### config.mk
export PLATFORM = asap7
export DESIGN_NAME = uart_tx_arbiter
export DESIGN_NICKNAME = d
export VERILOG_FILES = /design/src/rtl/uart_tx_arbiter.sv
export SDC_FILE = /design/constraint.sdc
export NUM_CORES = 1
export LEC_CHECK = 0
export ABC_AREA = 1
export BUFFER_PORTS_ARGS = -buffer_cell BUFx2_ASAP7_75t_R
export CAP_MARGIN = 20
export CORE_MARGIN = 2.5
export CORE_UTILIZATION = 55
export CORNER = TC
export DETAILED_ROUTE_END_ITERATION = 6
export GPL_TIMING_DRIVEN = 0
export PLACE_DENSITY = 0.85
export SLEW_MARGIN = 0
export SYNTH_ARGS = -nofsm -noshare
export SYNTH_HDL_FRONTEND = slang
export SYNTH_SLANG_ARGS = --single-unit
### constraint.sdc
# times in ps, capacitances in fF
create_clock -name clk -period 520 [get_ports clk]
set_input_delay 26 -clock clk [delete_from_list [all_inputs] [get_ports clk]]
set_output_delay 26 -clock clk [all_outputs]
set_load 5 [all_outputs]
### src/rtl/uart_tx_arbiter.sv
// Round-robin, packet-granular arbiter sharing one UART TX byte interface among NREQ requesters.
// Define UART_ARB_TIMEOUT_EN to build the stall timeout that revokes a grant (pulses abort).
module uart_tx_arbiter #(
    parameter int unsigned NREQ           = 4,
    parameter int unsigned TIMEOUT_CYCLES = 24_000
) (
    input  logic              clk,
    input  logic              n_reset,
    input  logic [NREQ-1:0]   req_valid,
    input  logic [8*NREQ-1:0] req_data,
    input  logic [NREQ-1:0]   req_last,
    output logic [NREQ-1:0]   req_ready,
    output logic              tx_valid,
    output logic [7:0]        tx_data,
    input  logic              tx_ready,
    output logic [NREQ-1:0]   grant,
    output logic              busy,
    output logic              abort
);
    localparam int unsigned IW = $clog2(NREQ);

    if (NREQ < 2 || NREQ > 8 || TIMEOUT_CYCLES < 2) begin : g_param_check
        $error("uart_tx_arbiter: parameter out of range");
    end

    typedef enum logic [0:0] {StIdle, StStream} state_e;

    state_e          state_q, state_d;
    logic [NREQ-1:0] grant_q, grant_d;
    logic [IW-1:0]   rr_ptr_q, rr_ptr_d;
    logic            tx_valid_q, tx_valid_d;
    logic [7:0]      tx_data_q, tx_data_d;

    logic [IW-1:0]   gidx;
    logic [IW-1:0]   pick;
    logic [IW-1:0]   cand;
    logic [IW-1:0]   next_ptr;
    logic            any_valid;
    logic            tx_free;
    logic            accept;
    logic [7:0]      sel_data;
    logic            sel_last;
    logic            timeout;

    always_comb begin
        gidx = '0;
        for (int i = 0; i < NREQ; i++) begin
            if (grant_q[i]) gidx = IW'(i);
        end
    end

    // First active requester at or above rr_ptr, wrapping around.
    always_comb begin
        any_valid = 1'b0;
        pick      = '0;
        cand      = '0;
        for (int k = 0; k < NREQ; k++) begin
            cand = IW'((int'(rr_ptr_q) + k) % NREQ);
            if (!any_valid && req_valid[cand]) begin
                any_valid = 1'b1;
                pick      = cand;
            end
        end
    end

    assign tx_free   = !tx_valid_q || tx_ready;
    assign req_ready = (state_q == StStream && tx_free) ? grant_q : '0;
    assign accept    = |(req_ready & req_valid);
    assign sel_data  = req_data[{gidx, 3'b000} +: 8];
    assign sel_last  = req_last[gidx];
    assign next_ptr  = IW'((int'(gidx) + 1) % NREQ);

    // The TX holding register runs independently of the FSM so a last byte can drain in IDLE.
    always_comb begin
        tx_valid_d = tx_valid_q;
        tx_data_d  = tx_data_q;
        if (accept) begin
            tx_valid_d = 1'b1;
            tx_data_d  = sel_data;
        end else if (tx_ready) begin
            tx_valid_d = 1'b0;
        end
    end

    always_comb begin
        state_d  = state_q;
        grant_d  = grant_q;
        rr_ptr_d = rr_ptr_q;
        unique case (state_q)
            StIdle: begin
                if (any_valid) begin
                    state_d = StStream;
                    grant_d = NREQ'(1) << pick;
                end
            end
            StStream: begin
                if ((accept && sel_last) || timeout) begin
                    state_d  = StIdle;
                    grant_d  = '0;
                    rr_ptr_d = next_ptr;
                end
            end
            default: state_d = StIdle;
        endcase
    end

    always_ff @(posedge clk or negedge n_reset) begin
        if (!n_reset) begin
            state_q    <= StIdle;
            grant_q    <= '0;
            rr_ptr_q   <= '0;
            tx_valid_q <= 1'b0;
            tx_data_q  <= 8'h00;
        end else begin
            state_q    <= state_d;
            grant_q    <= grant_d;
            rr_ptr_q   <= rr_ptr_d;
            tx_valid_q <= tx_valid_d;
            tx_data_q  <= tx_data_d;
        end
    end

`ifdef UART_ARB_TIMEOUT_EN
    localparam int unsigned CW = $clog2(TIMEOUT_CYCLES);

    logic [CW-1:0] cnt_q, cnt_d;
    logic          abort_q;

    // Only an absent owner counts; back-pressure from tx_ready holds the count.
    always_comb begin
        cnt_d   = cnt_q;
        timeout = 1'b0;
        if (state_q != StStream || accept) begin
            cnt_d = '0;
        end else if (!req_valid[gidx]) begin
            if (cnt_q == CW'(TIMEOUT_CYCLES - 1)) begin
                timeout = 1'b1;
                cnt_d   = '0;
            end else begin
                cnt_d = cnt_q + 1'b1;
            end
        end
    end

    always_ff @(posedge clk or negedge n_reset) begin
        if (!n_reset) begin
            cnt_q   <= '0;
            abort_q <= 1'b0;
        end else begin
            cnt_q   <= cnt_d;
            abort_q <= timeout;
        end
    end

    assign abort = abort_q;
`else
    assign timeout = 1'b0;
    assign abort   = 1'b0;
`endif

    assign grant    = grant_q;
    assign busy     = (state_q == StStream);
    assign tx_valid = tx_valid_q;
    assign tx_data  = tx_data_q;

endmodule

### asap7_excerpts/config.mk
# From asap7/config.mk (excerpt)
# A value set with ?= is a default, which the design's own settings replace.
export DONT_USE_CELLS          = *x1p*_ASAP7* *xp*_ASAP7*
export DONT_USE_CELLS          += SDF* ICG*
export PLACE_DENSITY ?= 0.60
export MIN_ROUTING_LAYER       ?= M2
export MIN_CLK_ROUTING_LAYER   ?= M4
export MAX_ROUTING_LAYER       ?= M7
### asap7_excerpts/tech.lef
# From asap7/lef/asap7_tech_1x_201209.lef (excerpt)
LAYER M2
  TYPE ROUTING ;
  DIRECTION HORIZONTAL ;
  WIDTH 0.018 ;
  PITCH 0.045 0.036 ;
END M2
LAYER M3
  TYPE ROUTING ;
  DIRECTION VERTICAL ;
  PITCH 0.036 ;
  WIDTH 0.018 ;
END M3
LAYER M4
  TYPE ROUTING ;
  DIRECTION HORIZONTAL ;
  PITCH 0.048 ;
  WIDTH 0.024 ;
END M4
LAYER M5
  TYPE ROUTING ;
  DIRECTION VERTICAL ;
  PITCH 0.048 ;
  WIDTH 0.024 ;
END M5
LAYER M6
  TYPE ROUTING ;
  DIRECTION HORIZONTAL ;
  PITCH 0.064 ;
  WIDTH 0.032 ;
END M6
LAYER M7
  TYPE ROUTING ;
  DIRECTION VERTICAL ;
  PITCH 0.064 ;
  WIDTH 0.032 ;
  TYPE ROUTING ;
  DIRECTION VERTICAL ;
END M7
# From asap7/lef/asap7sc7p5t_28_R_1x_220121a.lef (excerpt)
SITE asap7sc7p5t
  CLASS CORE ;
  SIZE 0.054 BY 0.270 ;
END asap7sc7p5t
### asap7_excerpts/setRC.tcl
# From asap7/setRC.tcl (excerpt)
# kohm/um and fF/um, for estimates until the routed wires are extracted.
set_layer_rc -layer M2 -resistance 4.62311E-02 -capacitance 1.84542E-01
set_layer_rc -layer M3 -resistance 3.63251E-02 -capacitance 1.53955E-01
set_layer_rc -layer M4 -resistance 2.03083E-02 -capacitance 1.89434E-01
set_layer_rc -layer M5 -resistance 1.93005E-02 -capacitance 1.71593E-01
set_layer_rc -layer M6 -resistance 1.18619E-02 -capacitance 1.76146E-01
set_layer_rc -layer M7 -resistance 1.25311E-02 -capacitance 1.47030E-01
set_wire_rc -signal -resistance 3.23151E-02 -capacitance 1.73323E-01
set_wire_rc -clock -resistance 5.13971E-02 -capacitance 1.44549E-01
### asap7_excerpts/cells.lib
/* An excerpt, not the whole library; the values are those that the flow read. It holds, for a
   selection of cell families, the type with the most total area after synthesis. It also covers
   part of the worst setup path after layout. Some of that path's arcs have their delay table, in
   full. All files have the units and conditions of the first. Everything else is left out. */
/* asap7/lib/NLDM/asap7sc7p5t_AO_RVT_TT_nldm_211120.lib.gz */
library (asap7sc7p5t_AO_RVT_TT_nldm_211120) {
  delay_model : table_lookup;
  capacitive_load_unit (1,ff);
  leakage_power_unit : "1pW";
  time_unit : "1ps";
  voltage_unit : "1V";
  nom_temperature : 25;
  nom_voltage : 0.7;
  operating_conditions (PVT_0P7V_25C) {
    process : 1;
    temperature : 25;
    voltage : 0.7;
  }
  cell (AO21x1_ASAP7_75t_R) {
    area : 0.08748;
    leakage_power () {
      value : 121.333;
    }
    pin (Y) {
      direction : output;
      function : "(A1 * A2) + (B)";
    }
    pin (A1) {
      direction : input;
      capacitance : 0.556025;
    }
    pin (A2) {
      direction : input;
      capacitance : 0.57002;
    }
    pin (B) {
      direction : input;
      capacitance : 0.570737;
    }
  }
}
/* asap7/lib/NLDM/asap7sc7p5t_INVBUF_RVT_TT_nldm_220122.lib.gz */
library (asap7sc7p5t_INVBUF_RVT_TT_nldm_211120) {
  lu_table_template (delay_template_7x7_x1) {
    variable_1 : input_net_transition;
    variable_2 : total_output_net_capacitance;
  }
  cell (INVx5_ASAP7_75t_R) {
    area : 0.10206;
    pin (Y) {
      direction : output;
      function : "!A";
      timing () {
        related_pin : "A";
        timing_sense : negative_unate;
        timing_type : combinational;
        cell_rise (delay_template_7x7_x1) {
          index_1 ("5, 10, 20, 40, 80, 160, 320");
          index_2 ("2.88, 5.76, 11.52, 23.04, 46.08, 92.16, 184.32");
          values ( \
            "6.07699, 8.45419, 13.1242, 22.3235, 40.7127, 77.4912, 151.029", \
            "7.86283, 10.3003, 14.9342, 24.1647, 42.5164, 79.2894, 152.796", \
            "10.396, 13.6322, 18.6898, 27.8159, 46.337, 83.1016, 156.507", \
            "13.8627, 18.4145, 25.2708, 35.5422, 53.9914, 90.9095, 164.131", \
            "18.6264, 24.9926, 34.5325, 48.3537, 69.0768, 105.724, 178.865", \
            "25.1195, 33.8131, 47.0481, 66.3447, 94.802, 136.269, 209.942", \
            "34.117, 45.9041, 64.0148, 91.1463, 129.657, 187.087, 271.032" \
          );
        }
      }
    }
    pin (A) {
      direction : input;
      capacitance : 2.90749;
    }
  }
}
/* asap7/lib/NLDM/asap7sc7p5t_OA_RVT_TT_nldm_211120.lib.gz */
library (asap7sc7p5t_OA_RVT_TT_nldm_211120) {
  cell (OAI21x1_ASAP7_75t_R) {
    area : 0.11664;
    leakage_power () {
      value : 140.085;
    }
    pin (Y) {
      direction : output;
      function : "(!A1 * !A2) + (!B)";
    }
    pin (A1) {
      direction : input;
      capacitance : 1.1124;
    }
    pin (A2) {
      direction : input;
      capacitance : 0.952497;
    }
    pin (B) {
      direction : input;
      capacitance : 1.25069;
    }
  }
}
/* asap7/lib/NLDM/asap7sc7p5t_SEQ_RVT_TT_nldm_220123.lib */
library (asap7sc7p5t_SEQ_RVT_TT_nldm_220123) {
  cell (DFFASRHQNx1_ASAP7_75t_R) {
    area : 0.37908;
    leakage_power () {
      value : 288.555;
    }
    pin (QN) {
      direction : output;
      function : "IQN";
    }
    pin (CLK) {
      direction : input;
      capacitance : 0.462899;
    }
    pin (D) {
      direction : input;
      capacitance : 0.561679;
    }
    pin (RESETN) {
      direction : input;
      capacitance : 0.73979;
    }
    pin (SETN) {
      direction : input;
      capacitance : 1.07945;
    }
    ff (IQN,IQNN) {
      clear : "!SETN";
      clocked_on : "CLK";
      next_state : "!D";
      preset : "!RESETN";
    }
  }
}
/* asap7/lib/NLDM/asap7sc7p5t_SIMPLE_RVT_TT_nldm_211120.lib.gz */
library (asap7sc7p5t_SIMPLE_RVT_TT_nldm_211120) {
  lu_table_template (delay_template_7x7_x1) {
    variable_1 : input_net_transition;
    variable_2 : total_output_net_capacitance;
  }
  cell (NAND2x1_ASAP7_75t_R) {
    area : 0.08748;
    leakage_power () {
      value : 91.2355;
    }
    pin (Y) {
      direction : output;
      function : "(!A) + (!B)";
    }
    pin (A) {
      direction : input;
      capacitance : 0.990183;
    }
    pin (B) {
      direction : input;
      capacitance : 0.990331;
    }
  }
  cell (NOR2x1_ASAP7_75t_R) {
    area : 0.08748;
    leakage_power () {
      value : 82.0628;
    }
    pin (Y) {
      direction : output;
      function : "(!A * !B)";
      timing () {
        related_pin : "B";
        timing_sense : negative_unate;
        timing_type : combinational;
        cell_rise (delay_template_7x7_x1) {
          index_1 ("5, 10, 20, 40, 80, 160, 320");
          index_2 ("0.72, 1.44, 2.88, 5.76, 11.52, 23.04, 46.08");
          values ( \
            "8.21993, 11.1629, 16.8677, 28.0452, 50.4656, 95.2178, 184.709", \
            "9.71345, 12.7294, 18.3724, 29.6078, 52.0548, 96.8005, 186.4", \
            "12.2779, 15.8252, 21.623, 32.8967, 55.2697, 99.886, 189.438", \
            "15.6756, 20.4139, 27.8606, 39.4473, 61.8779, 106.531, 195.971", \
            "19.9003, 26.358, 36.3008, 51.8688, 75.5422, 120.47, 208.914", \
            "25.2662, 33.8815, 47.4124, 68.0857, 99.8104, 147.629, 237.408", \
            "31.9081, 43.0836, 61.2083, 89.1961, 132.093, 195.567, 292.277" \
          );
        }
      }
    }
    pin (A) {
      direction : input;
      capacitance : 1.00136;
    }
    pin (B) {
      direction : input;
      capacitance : 1.01718;
    }
  }
}
; Yosys cells after proc, flatten, opt, wreduce, memory -nomap -nowiden
; Index checks and enable logic that the tools add are counted.
[totals]
reg_bits = 16
input_bits = 43
elab_cells = 64
[op_classes]
add_sub_neg = 4
magnitude_cmp = 5
eq_ne = 2
shift = 2
n_mux = 30
bitwise_logic = 2
n_reduce_logical = 14
[ops]
columns = op, n
row1 = 32-bit by 6-bit indexed part select with 8-bit output, 1
row2 = 2-bit by 3-bit < comparator with 1-bit output (second input constant), 5
row3 = 1-bit two-way mux, 14
row4 = 2-bit two-way mux, 6
row5 = 4-bit two-way mux, 3
row6 = 1-bit binary-select mux with 2-bit select, 5
row7 = 4-bit case mux with 2 select lines, 1
row8 = 1-bit logical AND, 5
row9 = 2-bit by 1-bit adder with 2-bit output (second input constant), 2
row10 = 2-bit adder (second input constant), 2
row11 = 4-bit bitwise AND, 1
row12 = 1-bit logical NOT, 4
row13 = 2-bit AND reduction, 2
row14 = 4-bit OR reduction, 1
row15 = 1-bit by 2-bit << shifter with 4-bit output (first input constant), 1
row16 = 2-bit by 1-bit != test with 1-bit output (second input constant), 1
row17 = 2-bit != test (second input constant), 1
row18 = 1-bit case mux with 2 select lines, 1
row19 = 2-bit nonzero test, 1
row20 = 1-bit logical OR, 1
row21 = 1-bit NOT, 1

; Depth between registers and ports, before layout
[depth]
depth_word = 15
mapped_depth = 11
ltp_nobuf = 10

; Worst setup path before layout
; Ideal clock, no wire load.
[synth_path]
path_kind = flip-flop to flip-flop
start = register grant_q[3] (netlist: grant[3])
end = register rr_ptr_q[0]
setup_ps = 20.5
arrival_ps = 256.0
slack_ps = 243.4
path_stages_with_launch = 10
cell_sequence = DFFASRHQNx1 -> BUFx12f -> AND2x4 -> BUFx12f -> INVx5 -> OAI21x1 -> OAI21x1 -> OAI21x1 -> NOR2x1 -> AO21x1
[synth_between]
elab_chain_cells = 5
[synth_lines]
columns = element, line
row1 = start: declaration, 29  ; logic [NREQ-1:0] grant_q, grant_d;
row2 = start signal: assignment, 116  ; grant_q <= grant_d;
row3 = 2-bit two-way mux or 4-bit two-way mux (tied branches), "48, 67"
row4 = 1-bit binary-select mux with 2-bit select or 4-bit bitwise AND (tied branches), "70, 68"
row5 = 1-bit two-way mux (implied by the code) or 4-bit OR reduction (tied branches), "70, 68"
row6 = 1-bit logical AND, 97  ; if ((accept && sel_last) || timeout) begin
row7 = 2-bit AND reduction (no source line), -
row8 = end signal: assignment, 117  ; rr_ptr_q <= rr_ptr_d;
row9 = end: declaration, 30  ; logic [IW-1:0] rr_ptr_q, rr_ptr_d;
; Several ways; a longest one is shown, not always the timed one. The select of a mux whose other input is x is not followed.
; A chain may end at the register's enable or synchronous reset.

; Worst setup path in the final report
; Ends and elaborated chain as after synthesis.

; Use of the excerpt's cells after synthesis
[synth_cell_usage]
columns = lib_cell, n, total_area_um2
row1 = DFFASRHQNx1, 16, 6.065
row2 = NOR2x1, 44, 3.849
row3 = OAI21x1, 33, 3.849
row4 = NAND2x1, 17, 1.487
row5 = AO21x1, 14, 1.225
row6 = INVx5, 1, 0.102
row7 = other types (22), 78, 8.486
row8 = all cells, 203, 25.063

; Worst setup path after layout, arc by arc
; Extracted parasitics: loads include the wires, and delays are computed at the effective capacitance, not at the whole load.
[layout_path_start]
path_kind = flip-flop to flip-flop
launch_clk_at_ps = 44.4
[layout_path_arcs]
columns = lib_cell, pins, edge_in_out, wire_delay_in_ps, input_slew_ps, fanout, load_fF, cell_delay_ps
row1 = DFFASRHQNx1, CLK->QN, rise->fall, 0.0, 30.3, 2, 3.75, 79.2
row2 = BUFx12f, A->Y, fall->fall, 0.3, 45.1, 10, 12.76, 30.6
row3 = AND2x4, B->Y, fall->fall, 1.5, 15.9, 1, 2.36, 21.5
row4 = BUFx12f, A->Y, fall->fall, 0.1, 9.8, 10, 15.37, 21.3
row5 = INVx5, A->Y, fall->rise, 0.5, 15.4, 9, 12.90, 17.0
row6 = OAI21x1, B->Y, rise->fall, 1.0, 28.1, 1, 1.03, 15.1
row7 = OAI21x1, A2->Y, fall->rise, 0.1, 16.1, 1, 1.41, 16.0
row8 = OAI21x1, B->Y, rise->fall, 0.1, 20.6, 9, 10.24, 39.7
row9 = NOR2x1, B->Y, fall->rise, 0.8, 71.8, 1, 0.61, 18.1
row10 = AO21x1, B->Y, rise->rise, 0.0, 22.4, 1, 0.62, 18.6
[layout_capture]
arrival_ps = 326.0
required_ps = 547.9
slack_ps = 221.9

==> summary.txt <==
STA
  – Final Cycle Share: 57.3%
  – Final Max Slew Viols: 0
  – Least-Margin Pin Slew: 98.4 ps
  – Fmax: 3350 MHz
  – Fin Setup TNS: 0 ps
  – Clock period minus worst slack: 298 ps
  – Final-report hold violation count: 0
  – Setup Skew: 3.68 ps
  – Rel. slew slack: 69.3%
  – RSZ-0062 raised after global routing: false
  – Setup Viol. Count Final: 0

Critical path
  – Max incr delay on CP: 79 ps
  – Worst-path fanout max: 10
  – Crit-path most repeated cell: OAI21x1
  – CP endpoint kind: flop
  – Startpoint Class: flop
  – CP required: 548 ps
  – Worst path cell trace: BUFx12f -> AND2x4 -> BUFx12f -> INVx5 -> OAI21x1 -> OAI21x1 -> OAI21x1 -> NOR2x1 -> AO21x1
  – Buf+Inv Stages, Crit Path: 3
  – CP max-delay cell: DFFASRHQNx1
  – Setup CP Type: reg -> reg
  – Arrival time of the worst setup path: 326 ps
  – Crit path max-delay family: compound AO/OA/AOI/OAI gates

Synthesis
  – Netlist cell types: 28
  – Synth area leader: DFFASRHQNx1
  – Top-area cell type share of the netlist area: 24.2%
  – #FFs+latches synth: 16
  – Most common cell in the netlist: NOR2x1
  – Syn Std Cell Area: 25.1 sq um
  – Top_reg_cell synth: DFFASRHQNx1
  – Sequential area share after synthesis: 24.2%
  – Commonest cells in the synthesized netlist: 44 x NOR2x1, 33 x OAI21x1, 18 x INVx1
  – Fraction of registers with async set/reset: 100%
  – Syn. warnings: 1
  – Main area contributors after synthesis: DFFASRHQNx1 24%, NOR2x1 15%, OAI21x1 15%, NAND2x1 5.9%, AO21x1 4.9%
  – Syn avg cell area: 0.123 sq um
  – Cells after synthesis: 203

Detailed routing
  – Detailed Route WL: 624 microns
  – Antenna violation net count after detailed routing: 0
  – Initial DRC Count: 42
  – Initial DRT Pass Iterations: 4
  – DRC: 0
  – Routed WL per cell: 1.87 microns
  – Vias: 1,968
  – Vias per cell: 5.91

Floorplan
  – Die width: 11.8 microns
  – Die height: 11.8 microns
  – Site Rows: 24
  – I/O pin count: 62
  – Starting density of the core: 57.8%
  – Core area: 43.4 sq um
  – Die ar.: 138 sq um

Clocking
  – TritonCTS Buffers: 3
  – Postcts setup bufs: 0
  – CTS Sinks: 16
  – Clock latency on the worst-skew pair: 44 ps
  – Max Root-Sink Buffers: 2
  – # H-tree levels: 1
  – Root buf cell: BUFx2
  – Clock tree from TritonCTS: done
  – Worst-path clk slew: 30 ps

Placed design
  – GPL Wtd Cong: 0.535
  – Port Buffers: 60
  – Placed inst area: 31.5 sq um
  – Hpwl dp: 535 microns

Global route
  – Tot GR Track Use: 5.61%
  – First-pass GRT wire length: 976 microns
  – Vias in the first global route: 1,919
  – Grt ovf: 0
  – Largest net degree at the start of global routing: 11

Pwr
  – PD cells: 14,800 nW/um^2
  – Leak: 24.8 nW
  – Max VDD drop: 2.97 mV

Final layout
  – Fill count: 257
  – Finished Cell Area: 32.1 sq um
  – Antenna diode instance count: 0
  – Area grow syn2layout: 28.1%
  – NumNets Final: 329
  – Share of layout cells above drive strength 1: 36.8%

Status
  – Outcome: finished clean

Min path
  – Worst hold path class: in -> async

Job
  – MaxCap Viol Count: 0
-- final cells by class --
type	instances	area, sq um	area share [%]
buffer	11	1.75	5.45
clock buffer	4	0.394	1.23
inverter	24	1.18	3.68
multi-input combinational	150	16.0	49.8
sequential	16	6.07	18.9
tap	48	1.40	4.36
tie	17	0.744	2.32
timing repair buffer	63	4.59	14.3
-- state kept, by name (all words and copies together), names as in the netlist --
| register | cells |
|---|---|
| tx_data | 8 |
| grant | 4 |
| busy | 1 |
| rr_ptr_q | 2 |
| tx_valid | 1 |
-- stage by stage --
step           setup slack [ps]  hold slack (ps)  cells  power, mW  util (%)
6_report                    222             5.82    333      0.475      74.0
5_1_grt                     208             5.41    333      0.497      74.0
4_1_cts                     221             4.27    333      0.478      74.0
3_5_place_dp                227             37.7    326      0.454      72.6
3_3_place_gp                229             36.6    326      0.451      72.6
2_1_floorplan               243             4.84    218      0.397         -
-- kinds of logic (layout without fill, tap and decap cells) --
family,count (synthesis),in the layout,synth area share [%]
buffers and inverters,35,102,11.7
other,2,17,0.349
DFF,16,16,24.2
AOI/OAI and AO/OA,61,61,27.6
and+or+nand+nor,87,87,34.9
xor gates and xnor gates,2,2,1.28
-- worst reg2reg max path, delay by kind of cell, from the launching register on --
| kind | cells | stage delay (ps) |
|---|---|---|
| AO/OA/AOI/OAI | 4 | 91 |
| buffers and inverters | 3 | 70 |
| AND/OR/NAND/NOR | 2 | 42 |
| flip-flops | 1 | 79 |
-- final timing paths --
path                                    from          end  slack (ps)  cells after the start
worst min-delay path                 n_reset     grant[2]           6                      3
max in group asynchronous            n_reset   tx_data[4]         457                      4
worst max-delay path                grant[3]  rr_ptr_q[0]         222                      9
worst min register to register    tx_data[2]   tx_data[2]          75                      2
worst max register to register      grant[3]  rr_ptr_q[0]         222                      9
min in group clk                req_data[17]   tx_data[1]          17                      4
-- where the power goes --
part / switching (mW) / total (mW) / internal (mW)
sequential: 0.0142 / 0.0734 / 0.0592
combinational: 0.229 / 0.378 / 0.149
clock: 0.0120 / 0.0244 / 0.0124
-- repair_timing --
item	4_1_cts	5_1_grt
hold buffers	3	0
resized for setup	0	0
hold endpoints to repair	16	0
-- placed cells by master (no fill, tap or decap) --
master	netlist	routed
AND2x2	4	4
AND2x4	3	3
AND3x1	2	2
AO21x1	14	14
AOI21x1	4	4
BUFx12f	3	3
BUFx2	2	68
BUFx3	1	1
BUFx6f	5	5
BUFx8	0	1
DFFASRHQNx1	16	16
INVx1	18	18
INVx2	5	5
INVx5	1	1
NAND2x1	17	17
NAND2x2	3	3
NAND3x1	5	5
NOR2x1	44	44
NOR2x2	6	6
NOR3x1	1	1
OA21x2	2	2
OAI21x1	33	33
OAI22x1	8	8
OR2x2	1	1
OR3x1	1	1
TIEHIx1	1	16
TIELOx1	1	1
XNOR2x2	1	1
XOR2x2	1	1
-- metal layers --
layer / up-vias / global-route usage [%] / wire (microns)
M7: - / 0 / 0
M4: 35 / 2.41 / 79
M1: 796 / - / -
M6: 0 / 0 / 0
M2: 1014 / 11.4 / 211
M3: 123 / 10.0 / 270
M5: 0 / 3.83 / 63
Power figures use the tool's default switching activity.
